`src/rtl/alu_bus_sequencer_if.sv`:
```
// rtl/alu_bus_sequencer_if.sv - decoder handshake and shared register-bus signals of alu_bus_sequencer
interface alu_bus_sequencer_if #(
    parameter int DATA_WIDTH = 16,
    parameter int ADDR_WIDTH = 6
);
    logic                  start;
    logic [3:0]            opcode;
    logic [ADDR_WIDTH-1:0] rd_addr;
    logic [ADDR_WIDTH-1:0] rs_addr;
    logic [DATA_WIDTH-1:0] imm;
    logic [DATA_WIDTH-1:0] bus_in;
    logic [DATA_WIDTH-1:0] bus_out;
    logic                  bus_out_en;
    logic [ADDR_WIDTH-1:0] reg_addr;
    logic                  reg_out_en;
    logic                  reg_in_en;
    logic                  busy;
    logic                  done;
    logic                  err;
    logic                  flag_zero;
    logic                  flag_carry;

    modport master (
        input  start, opcode, rd_addr, rs_addr, imm, bus_in,
        output bus_out, bus_out_en, reg_addr, reg_out_en, reg_in_en,
               busy, done, err, flag_zero, flag_carry
    );

    modport slave (
        output start, opcode, rd_addr, rs_addr, imm, bus_in,
        input  bus_out, bus_out_en, reg_addr, reg_out_en, reg_in_en,
               busy, done, err, flag_zero, flag_carry
    );
endinterface

```
`src/rtl/alu_bus_sequencer.sv`:
```
// rtl/alu_bus_sequencer.sv - register-bus ALU instruction sequencer; optional ALU_SAT_EN saturating add/sub
module alu_bus_sequencer #(
    parameter int DATA_WIDTH = 16,
    parameter int ADDR_WIDTH = 6
) (
    input logic                clock,
    input logic                reset,
    alu_bus_sequencer_if.master sif
);
    localparam int W = DATA_WIDTH;

    typedef enum logic [2:0] {
        S_IDLE, S_RD_A, S_RD_B, S_EXEC, S_WB, S_DONE
    } state_t;

    state_t                state_q, state_d;
    logic [3:0]            op_q, op_d;
    logic [ADDR_WIDTH-1:0] rd_q, rd_d, rs_q, rs_d;
    logic [W-1:0]          a_q, a_d, b_q, b_d, r_q, r_d;
    logic                  zero_q, zero_d, carry_q, carry_d;
    logic [W-1:0]          bus_out_q, bus_out_d;
    logic [ADDR_WIDTH-1:0] reg_addr_q, reg_addr_d;
    logic                  bus_out_en_q, bus_out_en_d;
    logic                  reg_out_en_q, reg_out_en_d;
    logic                  reg_in_en_q, reg_in_en_d;
    logic                  busy_q, busy_d, done_q, done_d, err_q, err_d;

    logic [W:0]            sum_w;
    logic [W-1:0]          diff_w;
    logic [W-1:0]          alu_res;
    logic                  alu_carry;

    // ALU datapath on the latched operands; only consumed in EXEC
    always_comb begin
        sum_w     = {1'b0, a_q} + {1'b0, b_q};
        diff_w    = a_q - b_q;
        alu_res   = '0;
        alu_carry = 1'b0;
        case (op_q)
            4'd0, 4'd8: begin
                alu_carry = sum_w[W];
`ifdef ALU_SAT_EN
                alu_res = sum_w[W] ? {W{1'b1}} : sum_w[W-1:0];
`else
                alu_res = sum_w[W-1:0];
`endif
            end
            4'd1, 4'd9: begin
                alu_carry = (a_q < b_q);
`ifdef ALU_SAT_EN
                alu_res = (a_q < b_q) ? '0 : diff_w;
`else
                alu_res = diff_w;
`endif
            end
            4'd2:        alu_res = a_q & b_q;
            4'd3:        alu_res = a_q | b_q;
            4'd4:        alu_res = a_q ^ b_q;
            4'd5:        alu_res = a_q << b_q;   // amounts >= W shift everything out
            4'd6:        alu_res = a_q >> b_q;
            4'd7, 4'd10: alu_res = b_q;
            default:     alu_res = '0;
        endcase
    end

    // Next-state, operand latching and output decode (outputs are registered from the next state)
    always_comb begin
        state_d = state_q;
        op_d    = op_q;
        rd_d    = rd_q;
        rs_d    = rs_q;
        a_d     = a_q;
        b_d     = b_q;
        r_d     = r_q;
        zero_d  = zero_q;
        carry_d = carry_q;
        err_d   = 1'b0;
        case (state_q)
            S_IDLE: begin
                if (sif.start) begin
                    op_d = sif.opcode;
                    rd_d = sif.rd_addr;
                    rs_d = sif.rs_addr;
                    if (sif.opcode >= 4'd8 && sif.opcode <= 4'd10) b_d = sif.imm;
                    case (sif.opcode)
                        4'd0, 4'd1, 4'd2, 4'd3, 4'd4, 4'd5, 4'd6,
                        4'd8, 4'd9: state_d = S_RD_A;
                        4'd7:       state_d = S_RD_B;
                        4'd10:      state_d = S_EXEC;
                        default: begin
                            state_d = S_DONE;
                            err_d   = 1'b1;
                        end
                    endcase
                end
            end
            S_RD_A: begin
                a_d     = sif.bus_in;
                state_d = (op_q <= 4'd6) ? S_RD_B : S_EXEC;
            end
            S_RD_B: begin
                b_d     = sif.bus_in;
                state_d = S_EXEC;
            end
            S_EXEC: begin
                r_d     = alu_res;
                zero_d  = (alu_res == '0);
                carry_d = alu_carry;
                state_d = S_WB;
            end
            S_WB:    state_d = S_DONE;
            S_DONE:  state_d = S_IDLE;
            default: state_d = S_IDLE;
        endcase

        reg_out_en_d = (state_d == S_RD_A) || (state_d == S_RD_B);
        bus_out_en_d = (state_d == S_WB);
        reg_in_en_d  = (state_d == S_WB);
        bus_out_d    = (state_d == S_WB) ? r_d : '0;
        if (state_d == S_RD_B)                            reg_addr_d = rs_d;
        else if (state_d == S_RD_A || state_d == S_WB)    reg_addr_d = rd_d;
        else                                              reg_addr_d = '0;
        busy_d = (state_d != S_IDLE);
        done_d = (state_d == S_DONE);
    end

    // State, latches and registered outputs; async reset aborts and drops every enable
    always_ff @(posedge clock or negedge reset) begin
        if (!reset) begin
            state_q      <= S_IDLE;
            op_q         <= '0;
            rd_q         <= '0;
            rs_q         <= '0;
            a_q          <= '0;
            b_q          <= '0;
            r_q          <= '0;
            zero_q       <= 1'b0;
            carry_q      <= 1'b0;
            bus_out_q    <= '0;
            reg_addr_q   <= '0;
            bus_out_en_q <= 1'b0;
            reg_out_en_q <= 1'b0;
            reg_in_en_q  <= 1'b0;
            busy_q       <= 1'b0;
            done_q       <= 1'b0;
            err_q        <= 1'b0;
        end else begin
            state_q      <= state_d;
            op_q         <= op_d;
            rd_q         <= rd_d;
            rs_q         <= rs_d;
            a_q          <= a_d;
            b_q          <= b_d;
            r_q          <= r_d;
            zero_q       <= zero_d;
            carry_q      <= carry_d;
            bus_out_q    <= bus_out_d;
            reg_addr_q   <= reg_addr_d;
            bus_out_en_q <= bus_out_en_d;
            reg_out_en_q <= reg_out_en_d;
            reg_in_en_q  <= reg_in_en_d;
            busy_q       <= busy_d;
            done_q       <= done_d;
            err_q        <= err_d;
        end
    end

    assign sif.bus_out    = bus_out_q;
    assign sif.bus_out_en = bus_out_en_q;
    assign sif.reg_addr   = reg_addr_q;
    assign sif.reg_out_en = reg_out_en_q;
    assign sif.reg_in_en  = reg_in_en_q;
    assign sif.busy       = busy_q;
    assign sif.done       = done_q;
    assign sif.err        = err_q;
    assign sif.flag_zero  = zero_q;
    assign sif.flag_carry = carry_q;
endmodule
```
`src/flat_wrapper.sv`:
```
// flat-port wrapper written by rule: the top's interface ports become plain ports
module alu_bus_sequencer_flat 
#(
    parameter int DATA_WIDTH = 16,
    parameter int ADDR_WIDTH = 6
)
  (clock, reset, sif_start, sif_opcode, sif_rd_addr, sif_rs_addr, sif_imm, sif_bus_in, sif_bus_out, sif_bus_out_en, sif_reg_addr, sif_reg_out_en, sif_reg_in_en, sif_busy, sif_done, sif_err, sif_flag_zero, sif_flag_carry);
  alu_bus_sequencer_if #(.DATA_WIDTH(DATA_WIDTH), .ADDR_WIDTH(ADDR_WIDTH)) sif_i ();
  input logic clock;
  input logic reset;
  input wire logic [$bits(sif_i.start)-1:0] sif_start;
  input wire logic [$bits(sif_i.opcode)-1:0] sif_opcode;
  input wire logic [$bits(sif_i.rd_addr)-1:0] sif_rd_addr;
  input wire logic [$bits(sif_i.rs_addr)-1:0] sif_rs_addr;
  input wire logic [$bits(sif_i.imm)-1:0] sif_imm;
  input wire logic [$bits(sif_i.bus_in)-1:0] sif_bus_in;
  output wire logic [$bits(sif_i.bus_out)-1:0] sif_bus_out;
  output wire logic [$bits(sif_i.bus_out_en)-1:0] sif_bus_out_en;
  output wire logic [$bits(sif_i.reg_addr)-1:0] sif_reg_addr;
  output wire logic [$bits(sif_i.reg_out_en)-1:0] sif_reg_out_en;
  output wire logic [$bits(sif_i.reg_in_en)-1:0] sif_reg_in_en;
  output wire logic [$bits(sif_i.busy)-1:0] sif_busy;
  output wire logic [$bits(sif_i.done)-1:0] sif_done;
  output wire logic [$bits(sif_i.err)-1:0] sif_err;
  output wire logic [$bits(sif_i.flag_zero)-1:0] sif_flag_zero;
  output wire logic [$bits(sif_i.flag_carry)-1:0] sif_flag_carry;
  assign sif_i.start = sif_start;
  assign sif_i.opcode = sif_opcode;
  assign sif_i.rd_addr = sif_rd_addr;
  assign sif_i.rs_addr = sif_rs_addr;
  assign sif_i.imm = sif_imm;
  assign sif_i.bus_in = sif_bus_in;
  assign sif_bus_out = sif_i.bus_out;
  assign sif_bus_out_en = sif_i.bus_out_en;
  assign sif_reg_addr = sif_i.reg_addr;
  assign sif_reg_out_en = sif_i.reg_out_en;
  assign sif_reg_in_en = sif_i.reg_in_en;
  assign sif_busy = sif_i.busy;
  assign sif_done = sif_i.done;
  assign sif_err = sif_i.err;
  assign sif_flag_zero = sif_i.flag_zero;
  assign sif_flag_carry = sif_i.flag_carry;
  alu_bus_sequencer #(.DATA_WIDTH(DATA_WIDTH), .ADDR_WIDTH(ADDR_WIDTH)) u_core (.clock(clock), .reset(reset), .sif(sif_i));
endmodule
```
`config.mk`:
```
export PLATFORM = asap7
export DESIGN_NAME = alu_bus_sequencer_flat
export DESIGN_NICKNAME = d
export VERILOG_FILES = /design/src/rtl/alu_bus_sequencer_if.sv /design/src/rtl/alu_bus_sequencer.sv /design/src/flat_wrapper.sv
export SDC_FILE = /design/constraint.sdc
export NUM_CORES = 1
export LEC_CHECK = 0
export ABC_AREA = 1
export BUFFER_PORTS_ARGS = -buffer_cell BUFx3_ASAP7_75t_R
export CAP_MARGIN = 25
export CORE_UTILIZATION = 62
export CORNER = BC
export CTS_CLUSTER_SIZE = 16
export DETAILED_ROUTE_END_ITERATION = 12
export PLACE_DENSITY = 0.94
export SLEW_MARGIN = 10
export SYNTH_ARGS = -nofsm -noshare
export SYNTH_HDL_FRONTEND = slang
export SYNTH_SLANG_ARGS = --single-unit
```
`constraint.sdc`:
```
# times in ps, capacitances in fF
create_clock -name clock -period 390 [get_ports clock]
set_clock_uncertainty 5 [all_clocks]
set_input_delay 19.5 -clock clock [delete_from_list [all_inputs] [get_ports clock]]
set_output_delay 19.5 -clock clock [all_outputs]
set_load 5 [all_outputs]
```
==> key figures, run 1 <==
Critical path
  • Critical path launch point type: flop
  • Required @ worst endpoint: 422 ps
  • Worst reg2reg endpoint: u_core.sif.flag_zero
  • Largest delay share family, worst path: buffers and inverters
  • Worst Path Max Fanout: 21
  • Critical Path AT: 375 ps
  • Critical path cell sequence: BUFx3 -> INVx2 -> BUFx3 -> NOR3x1 -> OAI21x1 -> NAND2x1 -> AO21x1 -> AND2x2 -> AOI21x1 -> NAND2x1 -> NOR2x1 -> NAND3x1 -> OAI21x1
  • Worst setup path category: flop to flop
  • Critical Path End Type: flop
  • Reg-to-Reg Start: u_core.b_q[0]
  • CP max stage delay: 56 ps
  • WP depth: 13
  • R2R cell count: 13
  • Crit path buffers/inverters: 3
  • Worst setup endpoint: u_core.sif.flag_zero
  • R2R Setup Slk: 47 ps
  • Worst setup path start: u_core.b_q[0]
  • Crit-path slowest cell: DFFASRHQNx1

STA
  • Worst-Margin Slew: 172 ps
  • Worst hold slack: 3.31 ps
  • Hold Fails Final Rpt: 0
  • Max-Slew Margin vs Limit: 46.2%
  • Slew Viols, Final: 0
  • Peak Freq: 2910 MHz
  • Period minus WS final: 343 ps
  • Final setup violation count: 0
  • Final worst-path cycle share: 88.0%
  • Post-route setup slack: 46.8 ps
  • Unrepaired setup endpoints after global routing: no
  • Setup TNS: 0 ps

Synthesis
  • Synthesized area: 132 um^2
  • Fraction of registers with async set/reset: 100%
  • Cells after synthesis: 1083
  • Most frequent cells after synthesis: 124 x NOR2x1, 120 x AO21x1, 109 x INVx1, 109 x OAI21x1, 95 x AOI21x1
  • Most frequent cell after synthesis: NOR2x1
  • Register area share after synthesis: 22.9%
  • Synthesized area per cell: 0.122 um^2
  • Top cells by area, synth: DFFASRHQNx1 23%, OAI21x1 9.6%, AOI21x1 8.4%, NOR2x1 8.2%, AO21x1 7.9%
  • Main synth FF type: DFFASRHQNx1
  • Top-area cell type share of the netlist area: 22.9%
  • Ys Warns: 1
  • Yosys cell types: 42
  • Largest area contributor in the netlist: DFFASRHQNx1
  • Synth Register Bits: 80

Final layout
  • Antenna Diode Count: 0
  • Multi-input logic area: 88.6 um^2
  • Fin cells: 1446
  • Design Area, Final: 153 um^2
  • Sequential cell area: 30.3 um^2
  • Synthesis-to-layout area growth: 15.5%
  • Nets: 1389
  • # fillers: 810
  • Fraction of layout cells with a size suffix above 1: 29.9%
  • Fin util: 73.5%

Floorplan
  • Die Height: 16.6 um
  • Die Footprint: 276 um^2
  • Die W: 16.6 um
  • CORE AREA: 208 um^2
  • Ports: 81
  • Site Rows: 53
  • Initial Util: 63.6%

Routing
  • Number of DRC markers in iteration 0: 295
  • Via Count: 11400
  • Mean routed wirelength per cell: 2.46 um
  • DRC: 0
  • Final WL: 3560 um
  • Final ANT Viol Nets: 0
  • DRT Pass-1 Iters: 4
  • Post-DR vias/cell: 7.90

Placement
  • Hpwl dp: 2350 um
  • Port Buffers: 80
  • Placed inst area: 141 um^2
  • Placed Instances: 1300
  • Dpl ws: 56.4 ps
  • Final Wtd Congestion: 0.628

Global route
  • Total grt overflow: 0
  • Pin count of the biggest net entering global routing: 48
  • Number of global-route vias before repair: 10400
  • Global-route wire length before repair: 5540 um
  • Total GRT Usage: 15.6%

Power and ir drop
  • Gate power share: 77.4%
  • Clock share of power: 5.6%
  • Power Density: 25000 mW/mm^2
  • Leak pwr: 83.5 nW
  • Max VDD drop: 7.16 mV
  • Internal power: 1.65 mW
  • Total power: 3.81 mW
  • Sequential share of power: 17.0%
  • Sw Pwr: 2.17 mW
  • Sw frac: 56.8%

CTS
  • CTS sink count: 80
  • CTS max path bufs: 2
  • Clock buffer count from CTS: 9
  • Cts repair resizes: 0
  • Worst skew pair latency: 51 ps
  • # Post-CTS Setup Buffers: 0
  • Clk root buf: BUFx4
  • CTS tree: done
  • Register clock-pin slew on the reported worst setup and hold paths: 23 ps
  • H-tree depth: 3

Min path
  • Hold Crit Class: input port to flop

Run
  • Number of max-cap violations: 0

Run status
  • Status: finished clean
## state kept, by name, indices dropped and copies added (netlist names)
register,flops
u_core.a_q,16
u_core.rd_q,6
u_core.sif.bus_out_en,1
u_core.sif.busy,1
u_core.sif.flag_zero,1
u_core.sif.done,1
u_core.state_q,3
u_core.sif.bus_out,16
u_core.op_q,4
u_core.sif.err,1
u_core.b_q,16
u_core.sif.flag_carry,1
u_core.sif.reg_out_en,1
u_core.sif.reg_addr,6
u_core.rs_q,6
## placed cells by master, fill, tap and decap left out, types with 58 or more instances in the layout
master       instances
AND2x2              58
AO21x1             120
AOI21x1             95
BUFx2              130
BUFx3              112
DFFASRHQNx1         80
INVx1              108
NAND2x1             90
NOR2x1             124
OAI21x1            109
TIEHIx1             80
## worst reg2reg max path: cells and delay by family (launching register included)
| family | cells | stage delay [ps] |
|---|---|---|
| compound gates | 4 | 59 |
| flops | 1 | 56 |
| simple gates | 6 | 100 |
| buf+inv | 3 | 111 |
## worst min-delay path by stage
stage	startpoint	depth (start not counted)	slack [ps]	endpoint
6_report	sif_opcode[3]	4	3	u_core.op_q[3]
5_1_grt	sif_imm[11]	4	2	u_core.b_q[11]
4_1_cts	sif_imm[6]	4	0.07	u_core.b_q[6]
3_5_place_dp	sif_opcode[3]	2	27	u_core.sif.err
3_3_place_gp	sif_opcode[3]	2	27	u_core.sif.err
2_1_floorplan	reset	0	-2	u_core.a_q[0]
## routing by layer
| metal | vias up | routed length, um | track usage (%) | share of wire [%] |
|---|---|---|---|---|
| M6 | 0 | 3 | 0 | 0.084 |
| M7 | - | 0 | 0 | 0 |
| M5 | 6 | 139 | 4.03 | 3.9 |
| M1 | 4020 | - | - | - |
| M4 | 140 | 646 | 5.36 | 18 |
| M3 | 1316 | 1780 | 32.4 | 50 |
| M2 | 5935 | 994 | 33.9 | 28 |
## repair_timing
action                                  in CTS  in global routing
hold buffers                               127                  3
endpoints found under the hold margin      103                  3
endpoints found under the setup margin       0                  0
## power groups by stage
stage	Sequential, mW	Clock (mW)	Combinational, mW
after floorplan	0.537	0	2.63
after global placement	0.641	0	2.72
after detailed placement	0.646	0	2.76
after CTS	0.637	0.206	2.87
after global routing	0.655	0.218	3.03
final	0.649	0.212	2.95
## cell type report
cell class,instances,share of cell area (%)
clock buffers,10,0.716
multi-input cells,802,58.0
inverters,118,3.50
flip-flops and latches,80,19.9
repair buffers,244,12.9
well taps,106,2.02
tie cells,80,2.29
clock inverters,6,0.668
## logic make-up after synthesis
| kind of cell | synth area share [%] |
|---|---|
| flip-flops | 22.9 |
| AO/OA/AOI/OAI | 30.7 |
| adder cells (fa/ha/maj) | 0.463 |
| other | 0.0331 |
| AND/OR/NAND/NOR | 33.4 |
| buffers and inverters | 10.0 |
| XOR/XNOR | 2.44 |
No activity file was read; power rests on OpenSTA's default activity.
==> run 2: changes to the inputs <==
Settings changed: ABC_AREA 1 to default.
==> key figures, run 2 <==
Run status
  • Status: finished clean

STA
  • Final worst-path cycle share: 95.8%
  • Unrepaired setup endpoints after global routing: no
  • Slew Viols, Final: 0
  • Final setup violation count: 0
  • Max-Slew Margin vs Limit: 55.9%
  • Period minus WS final: 373 ps
  • Peak Freq: 2680 MHz
  • Hold Fails Final Rpt: 0
  • Worst-Margin Slew: 141 ps
  • Setup TNS: 0 ps

Synthesis
  • Register area share after synthesis: 23.6%
  • Top-area cell type share of the netlist area: 23.6%
  • Largest area contributor in the netlist: DFFASRHQNx1
  • Most frequent cells after synthesis: 94 x AO21x1, 80 x DFFASRHQNx1, 79 x INVx1
  • Fraction of registers with async set/reset: 100%
  • Top cells by area, synth: DFFASRHQNx1 24%, AO21x1 6.4%, OA211x2 5.6%, OA21x2 4.8%, AND2x2 4.4%
  • Yosys cell types: 55
  • Synthesized area per cell: 0.123 um^2
  • Cells after synthesis: 1042
  • Main synth FF type: DFFASRHQNx1
  • Synthesized area: 128 um^2
  • Ys Warns: 1
  • Most frequent cell after synthesis: AO21x1
  • Synth Register Bits: 80

Power and ir drop
  • Total power: 4.14 mW
  • Leak pwr: 86.0 nW
  • Max VDD drop: 7.91 mV
  • Power Density: 27900 mW/mm^2

CTS
  • Register clock-pin slew on the reported worst setup and hold paths: 25 ps
  • CTS sink count: 80
  • Worst skew pair latency: 52 ps
  • H-tree depth: 3
  • # Post-CTS Setup Buffers: 0
  • Post-CTS Hold Buffers: 124
  • Clock buffer count from CTS: 9
  • CTS tree: done
  • Clk root buf: BUFx4
  • Cts repair resizes: 0
  • CTS max path bufs: 2

Routing
  • Mean routed wirelength per cell: 2.74 um
  • Final WL: 3810 um
  • Final ANT Viol Nets: 0
  • Post-DR vias/cell: 8.85
  • DRT Pass-1 Iters: 4
  • DRC: 0
  • Number of DRC markers in iteration 0: 494
  • Via Count: 12300

Final layout
  • # fillers: 815
  • Most common cell after layout, fill and taps aside: BUFx2
  • Sequential cell area: 30.3 um^2
  • Synthesis-to-layout area growth: 15.3%
  • Commonest non-fill, non-tap cells in the layout: 125 x BUFx2, 115 x BUFx3, 94 x AO21x1, 80 x DFFASRHQNx1, 80 x TIEHIx1
  • Multi-input logic area: 85.9 um^2
  • Nets: 1333
  • Fraction of layout cells with a size suffix above 1: 44.2%
  • Antenna Diode Count: 0

Floorplan
  • Die Footprint: 269 um^2
  • CORE AREA: 206 um^2
  • Die Height: 16.4 um
  • Initial Util: 62.5%
  • Ports: 81
  • Die W: 16.4 um
  • Site Rows: 53

Critical path
  • Largest delay share family, worst path: simple AND/OR/NAND/NOR gates
  • Critical Path End Type: flop
  • CP max stage delay: 52 ps
  • Critical path cell sequence: INVx1 -> NAND2x1 -> INVx1 -> FAx1 -> INVx1 -> FAx1 -> MAJx2 -> OA211x2 -> OA21x2 -> OA222x2 -> AND4x1 -> AND4x1 -> AND5x1 -> AO31x2
  • Worst setup path category: flop to flop
  • R2R cell count: 14
  • CP dominant cell by count: INVx1
  • Crit-path slowest cell: DFFASRHQNx1
  • Critical path launch point type: flop
  • Critical Path AT: 405 ps
  • Worst Path Max Fanout: 5
  • Crit path buffers/inverters: 3
  • Required @ worst endpoint: 422 ps
  • WP depth: 14

Global route
  • Global-route wire length before repair: 5690 um
  • Number of global-route vias before repair: 10600
  • Pin count of the biggest net entering global routing: 77
  • Total grt overflow: 0
  • Total GRT Usage: 16.8%

Run
  • Number of max-cap violations: 0

Placement
  • Final Wtd Congestion: 0.687
  • Port Buffers: 80
  • Hpwl dp: 2490 um

Min path
  • Hold Crit Class: input port to async pin
==> run 2: cell count changes after synthesis, moves of 26 or more <==
cell | previous run | this run
OA211x2 | 3 | 62
AOI21x1 | 95 | 14
OA21x2 | 14 | 61
NOR3x1 | 29 | 3
INVx1 | 109 | 79
AO21x1 | 120 | 94
NAND2x1 | 90 | 61
OAI21x1 | 109 | 26
NOR2x1 | 124 | 61
==> run 2: worst paths after layout <==
| check | start | to | slack [ps] |
|---|---|---|---|
| hold reg to reg | u_core.sif.flag_carry | u_core.sif.flag_carry | 33 |
| min in group clock | sif_imm[11] | u_core.b_q[11] | 3 |
| setup / recovery | u_core.b_q[0] | u_core.sif.flag_zero | 17 |
| setup reg to reg | u_core.b_q[0] | u_core.sif.flag_zero | 17 |
| hold / removal | reset | u_core.rs_q[5] | 2 |
| max in group asynchronous | reset | u_core.sif.bus_out[7] | 312 |
==> run 2: kinds of logic (layout without fill, tap and decap cells) <==
family                     count (synthesis)  after routing  synth area share, %
DFF                                       80             80                 23.6
other                                      1             80               0.0341
and+or+nand+nor                          357            357                 26.0
AOI/OAI and AO/OA                        372            372                 34.4
buffers and inverters                    177            340                 9.51
adders and majority gates                 26             26                 2.83
xor gates and xnor gates                  29             29                 3.62
==> run 2: metal layers <==
layer	vias up	track usage, %	wire [um]
M7	-	0	0
M6	0	0	18
M5	18	4.95	162
M2	6217	37.0	969
M3	1703	34.8	1860
M1	4177	-	-
M4	187	5.45	795
==> run 2: through the flow <==
step	util (%)	instances	hold WS [ps]	area, um^2	setup slack (ps)
finish	72.0	1390	2.16	148	16.5
CTS	72.0	1389	0.0360	148	23.0
global route	72.0	1390	1.19	148	10.8
detailed placement	66.7	1249	26.7	137	27.0
global placement	66.5	1248	29.0	137	32.3
floorplan	-	1121	-2.40	132	30.9
==> run 2: area by class of cell <==
cell class / instances / share of cell area [%]
tap: 106 / 2.09
clock inverter: 6 / 0.532
clock buffer: 10 / 0.778
sequential: 80 / 20.5
inverter: 81 / 2.41
tie: 80 / 2.36
timing repair buffer: 243 / 13.4
multi-input combinational: 784 / 58.0
==> run 2: power by group <==
part	internal [mW]	switching (mW)
clock	0.0843	0.131
combinational	1.48	1.78
sequential	0.478	0.183
total	2.05	2.09
==> run 2: worst register-to-register path: stages (launching register included) <==
cell	delay, ps
DFFASRHQNx1	52
INVx1	13
NAND2x1	21
INVx1	15
FAx1	27
INVx1	17
FAx1	27
MAJx2	25
OA211x2	20
OA21x2	16
OA222x2	25
AND4x1	24
AND4x1	23
AND5x1	33
AO31x2	17
==> run 3: changes to the inputs <==
Clock period 390 ps to 350 ps, I/O delays scaled along.
==> key figures, run 3 (same netlist as run 2, synthesis figures left out) <==
Power and ir drop
  • Power Density: 31800 mW/mm^2
  • Max VDD drop: 8.60 mV
  • Leak pwr: 89.3 nW
  • Total power: 4.83 mW

STA
  • Period minus WS final: 358 ps
  • Unrepaired setup endpoints after global routing: yes
  • Final setup violation count: 1
  • Post-route setup slack: -7.93 ps
  • Setup TNS: -7.93 ps
  • Slew Viols, Final: 0
  • Peak Freq: 2790 MHz
  • Max-Slew Margin vs Limit: 59.8%
  • Final worst-path cycle share: 102%
  • Hold Fails Final Rpt: 0
  • Worst-Margin Slew: 129 ps
  • Worst hold slack: 2.52 ps

Critical path
  • Critical path launch point type: flop
  • Reg-to-Reg Start: u_core.b_q[0]
  • CP max stage delay: 49 ps
  • Crit path buffers/inverters: 3
  • Largest delay share family, worst path: simple AND/OR/NAND/NOR gates
  • Worst setup path category: flop to flop
  • Critical path cell sequence: INVx2 -> NAND2x2 -> INVx2 -> FAx1 -> INVx1 -> FAx1 -> MAJx2 -> OA211x2 -> OA21x2 -> OA222x2 -> AND4x1 -> AND4x1 -> AND5x1 -> AO31x2
  • Worst Path Max Fanout: 2
  • Critical Path End Type: flop
  • Crit-path slowest cell: DFFASRHQNx1
  • Critical Path AT: 391 ps
  • Worst setup path start: u_core.b_q[0]
  • Required @ worst endpoint: 383 ps

Floorplan
  • Ports: 81
  • Site Rows: 53
  • CORE AREA: 206 um^2
  • Die Height: 16.4 um
  • Die Footprint: 269 um^2
  • Initial Util: 62.5%
  • Die W: 16.4 um

Min path
  • Hold Crit Class: input port to flop
  • HP Start: sif_opcode[3]

Final layout
  • Synthesis-to-layout area growth: 18.3%
  • Design Area, Final: 152 um^2
  • # fillers: 766
  • Fraction of layout cells with a size suffix above 1: 45.9%
  • Fin cells: 1422
  • Most common cell after layout, fill and taps aside: BUFx3
  • Nets: 1365
  • Commonest non-fill, non-tap cells in the layout: 139 x BUFx3, 129 x BUFx2, 93 x AO21x1, 80 x DFFASRHQNx1, 80 x TIEHIx1
  • Antenna Diode Count: 0

CTS
  • Register clock-pin slew on the reported worst setup and hold paths: 23 ps
  • CTS max path bufs: 2
  • Clk root buf: BUFx4
  • Clock buffer count from CTS: 9
  • Worst skew pair latency: 56 ps
  • H-tree depth: 3
  • CTS tree: done
  • CTS sink count: 80

Placement
  • Placed inst area: 140 um^2
  • Placed Instances: 1272
  • Final Wtd Congestion: 0.690
  • Port Buffers: 80
  • Hpwl dp: 2510 um

Global route
  • Pin count of the biggest net entering global routing: 74
  • Total GRT Usage: 17.7%
  • Total grt overflow: 0
  • Number of global-route vias before repair: 11200
  • Global-route wire length before repair: 5960 um

Run status
  • Status: finished, violations left
  • Violated checks: setup timing

Routing
  • Routed wire length on M3: 1910 um
  • Final WL: 4010 um
  • DRT Pass-1 Iters: 4
  • Post-DR vias/cell: 8.99
  • M2 Wirelength: 950 um
  • Number of DRC markers in iteration 0: 578
  • Final ANT Viol Nets: 0
  • DRC: 0
  • M4 WL: 872 um
  • Mean routed wirelength per cell: 2.82 um
  • Via Count: 12800

Run
  • Number of max-cap violations: 0
[run 3: worst min-delay path, cell delays in order]
cell and delay, ps:
BUFx2 11, BUFx3 12, BUFx2 14, NAND2x1 13, OAI21x1 7
[run 3: power breakdown]
| part | leakage [nW] | internal [mW] | switching (mW) | total, mW |
|---|---|---|---|---|
| combinational | 78.9 | 1.77 | 2.10 | 3.87 |
| sequential | 8.95 | 0.533 | 0.171 | 0.704 |
| clock | 1.46 | 0.0972 | 0.159 | 0.256 |
[run 3: metrics by stage]
step	setup slack (ps)	util (%)
2_1_floorplan	0.217	-
3_3_place_gp	14.5	67.8
3_5_place_dp	8.60	67.9
5_1_grt	-9.70	73.9
4_1_cts	0.367	73.7
6_report	-7.93	73.9
[run 3: layer usage]
layer  vias up  share of wire, %  global-route usage [%]
M7           -              0.10                   0.171
M6           2              0.75                   0.309
M5          20               6.0                    5.85
M4         334                22                    7.56
M3        1870                48                    35.9
M2        6312                24                    37.0
M1        4241                 -                       -
[run 3: final timing paths]
kind                                         endpoint  slack (ps)  cells after the start
worst max-delay path             u_core.sif.flag_zero          -8                     14
worst min-delay path                   u_core.op_q[3]           3                      5
worst max register to register   u_core.sif.flag_zero          -8                     14
worst min register to register  u_core.sif.flag_carry          35                      1
max in group asynchronous       u_core.sif.bus_out[8]         283                      5
min in group asynchronous              u_core.rd_q[5]          12                      6
[run 3: area by class of cell]
cell class                 count  area, um^2  share of cell area, %
timing repair buffer         275        23.1                   15.2
tie                           80        3.50                   2.30
multi-input combinational    784        85.9                   56.5
tap                          106        3.09                   2.03
clock buffer                  10        1.15                  0.758
clock inverter                 6        1.30                  0.854
inverter                      81        3.62                   2.38
sequential                    80        30.3                   20.0
[run 3: repair_timing]
action                                 4_1_cts  5_1_grt
endpoints found under the hold margin       91        0
resized for setup                            0        3
setup endpoints to repair                    0        1
hold buffers                               129        0
setup buffers                                0        5
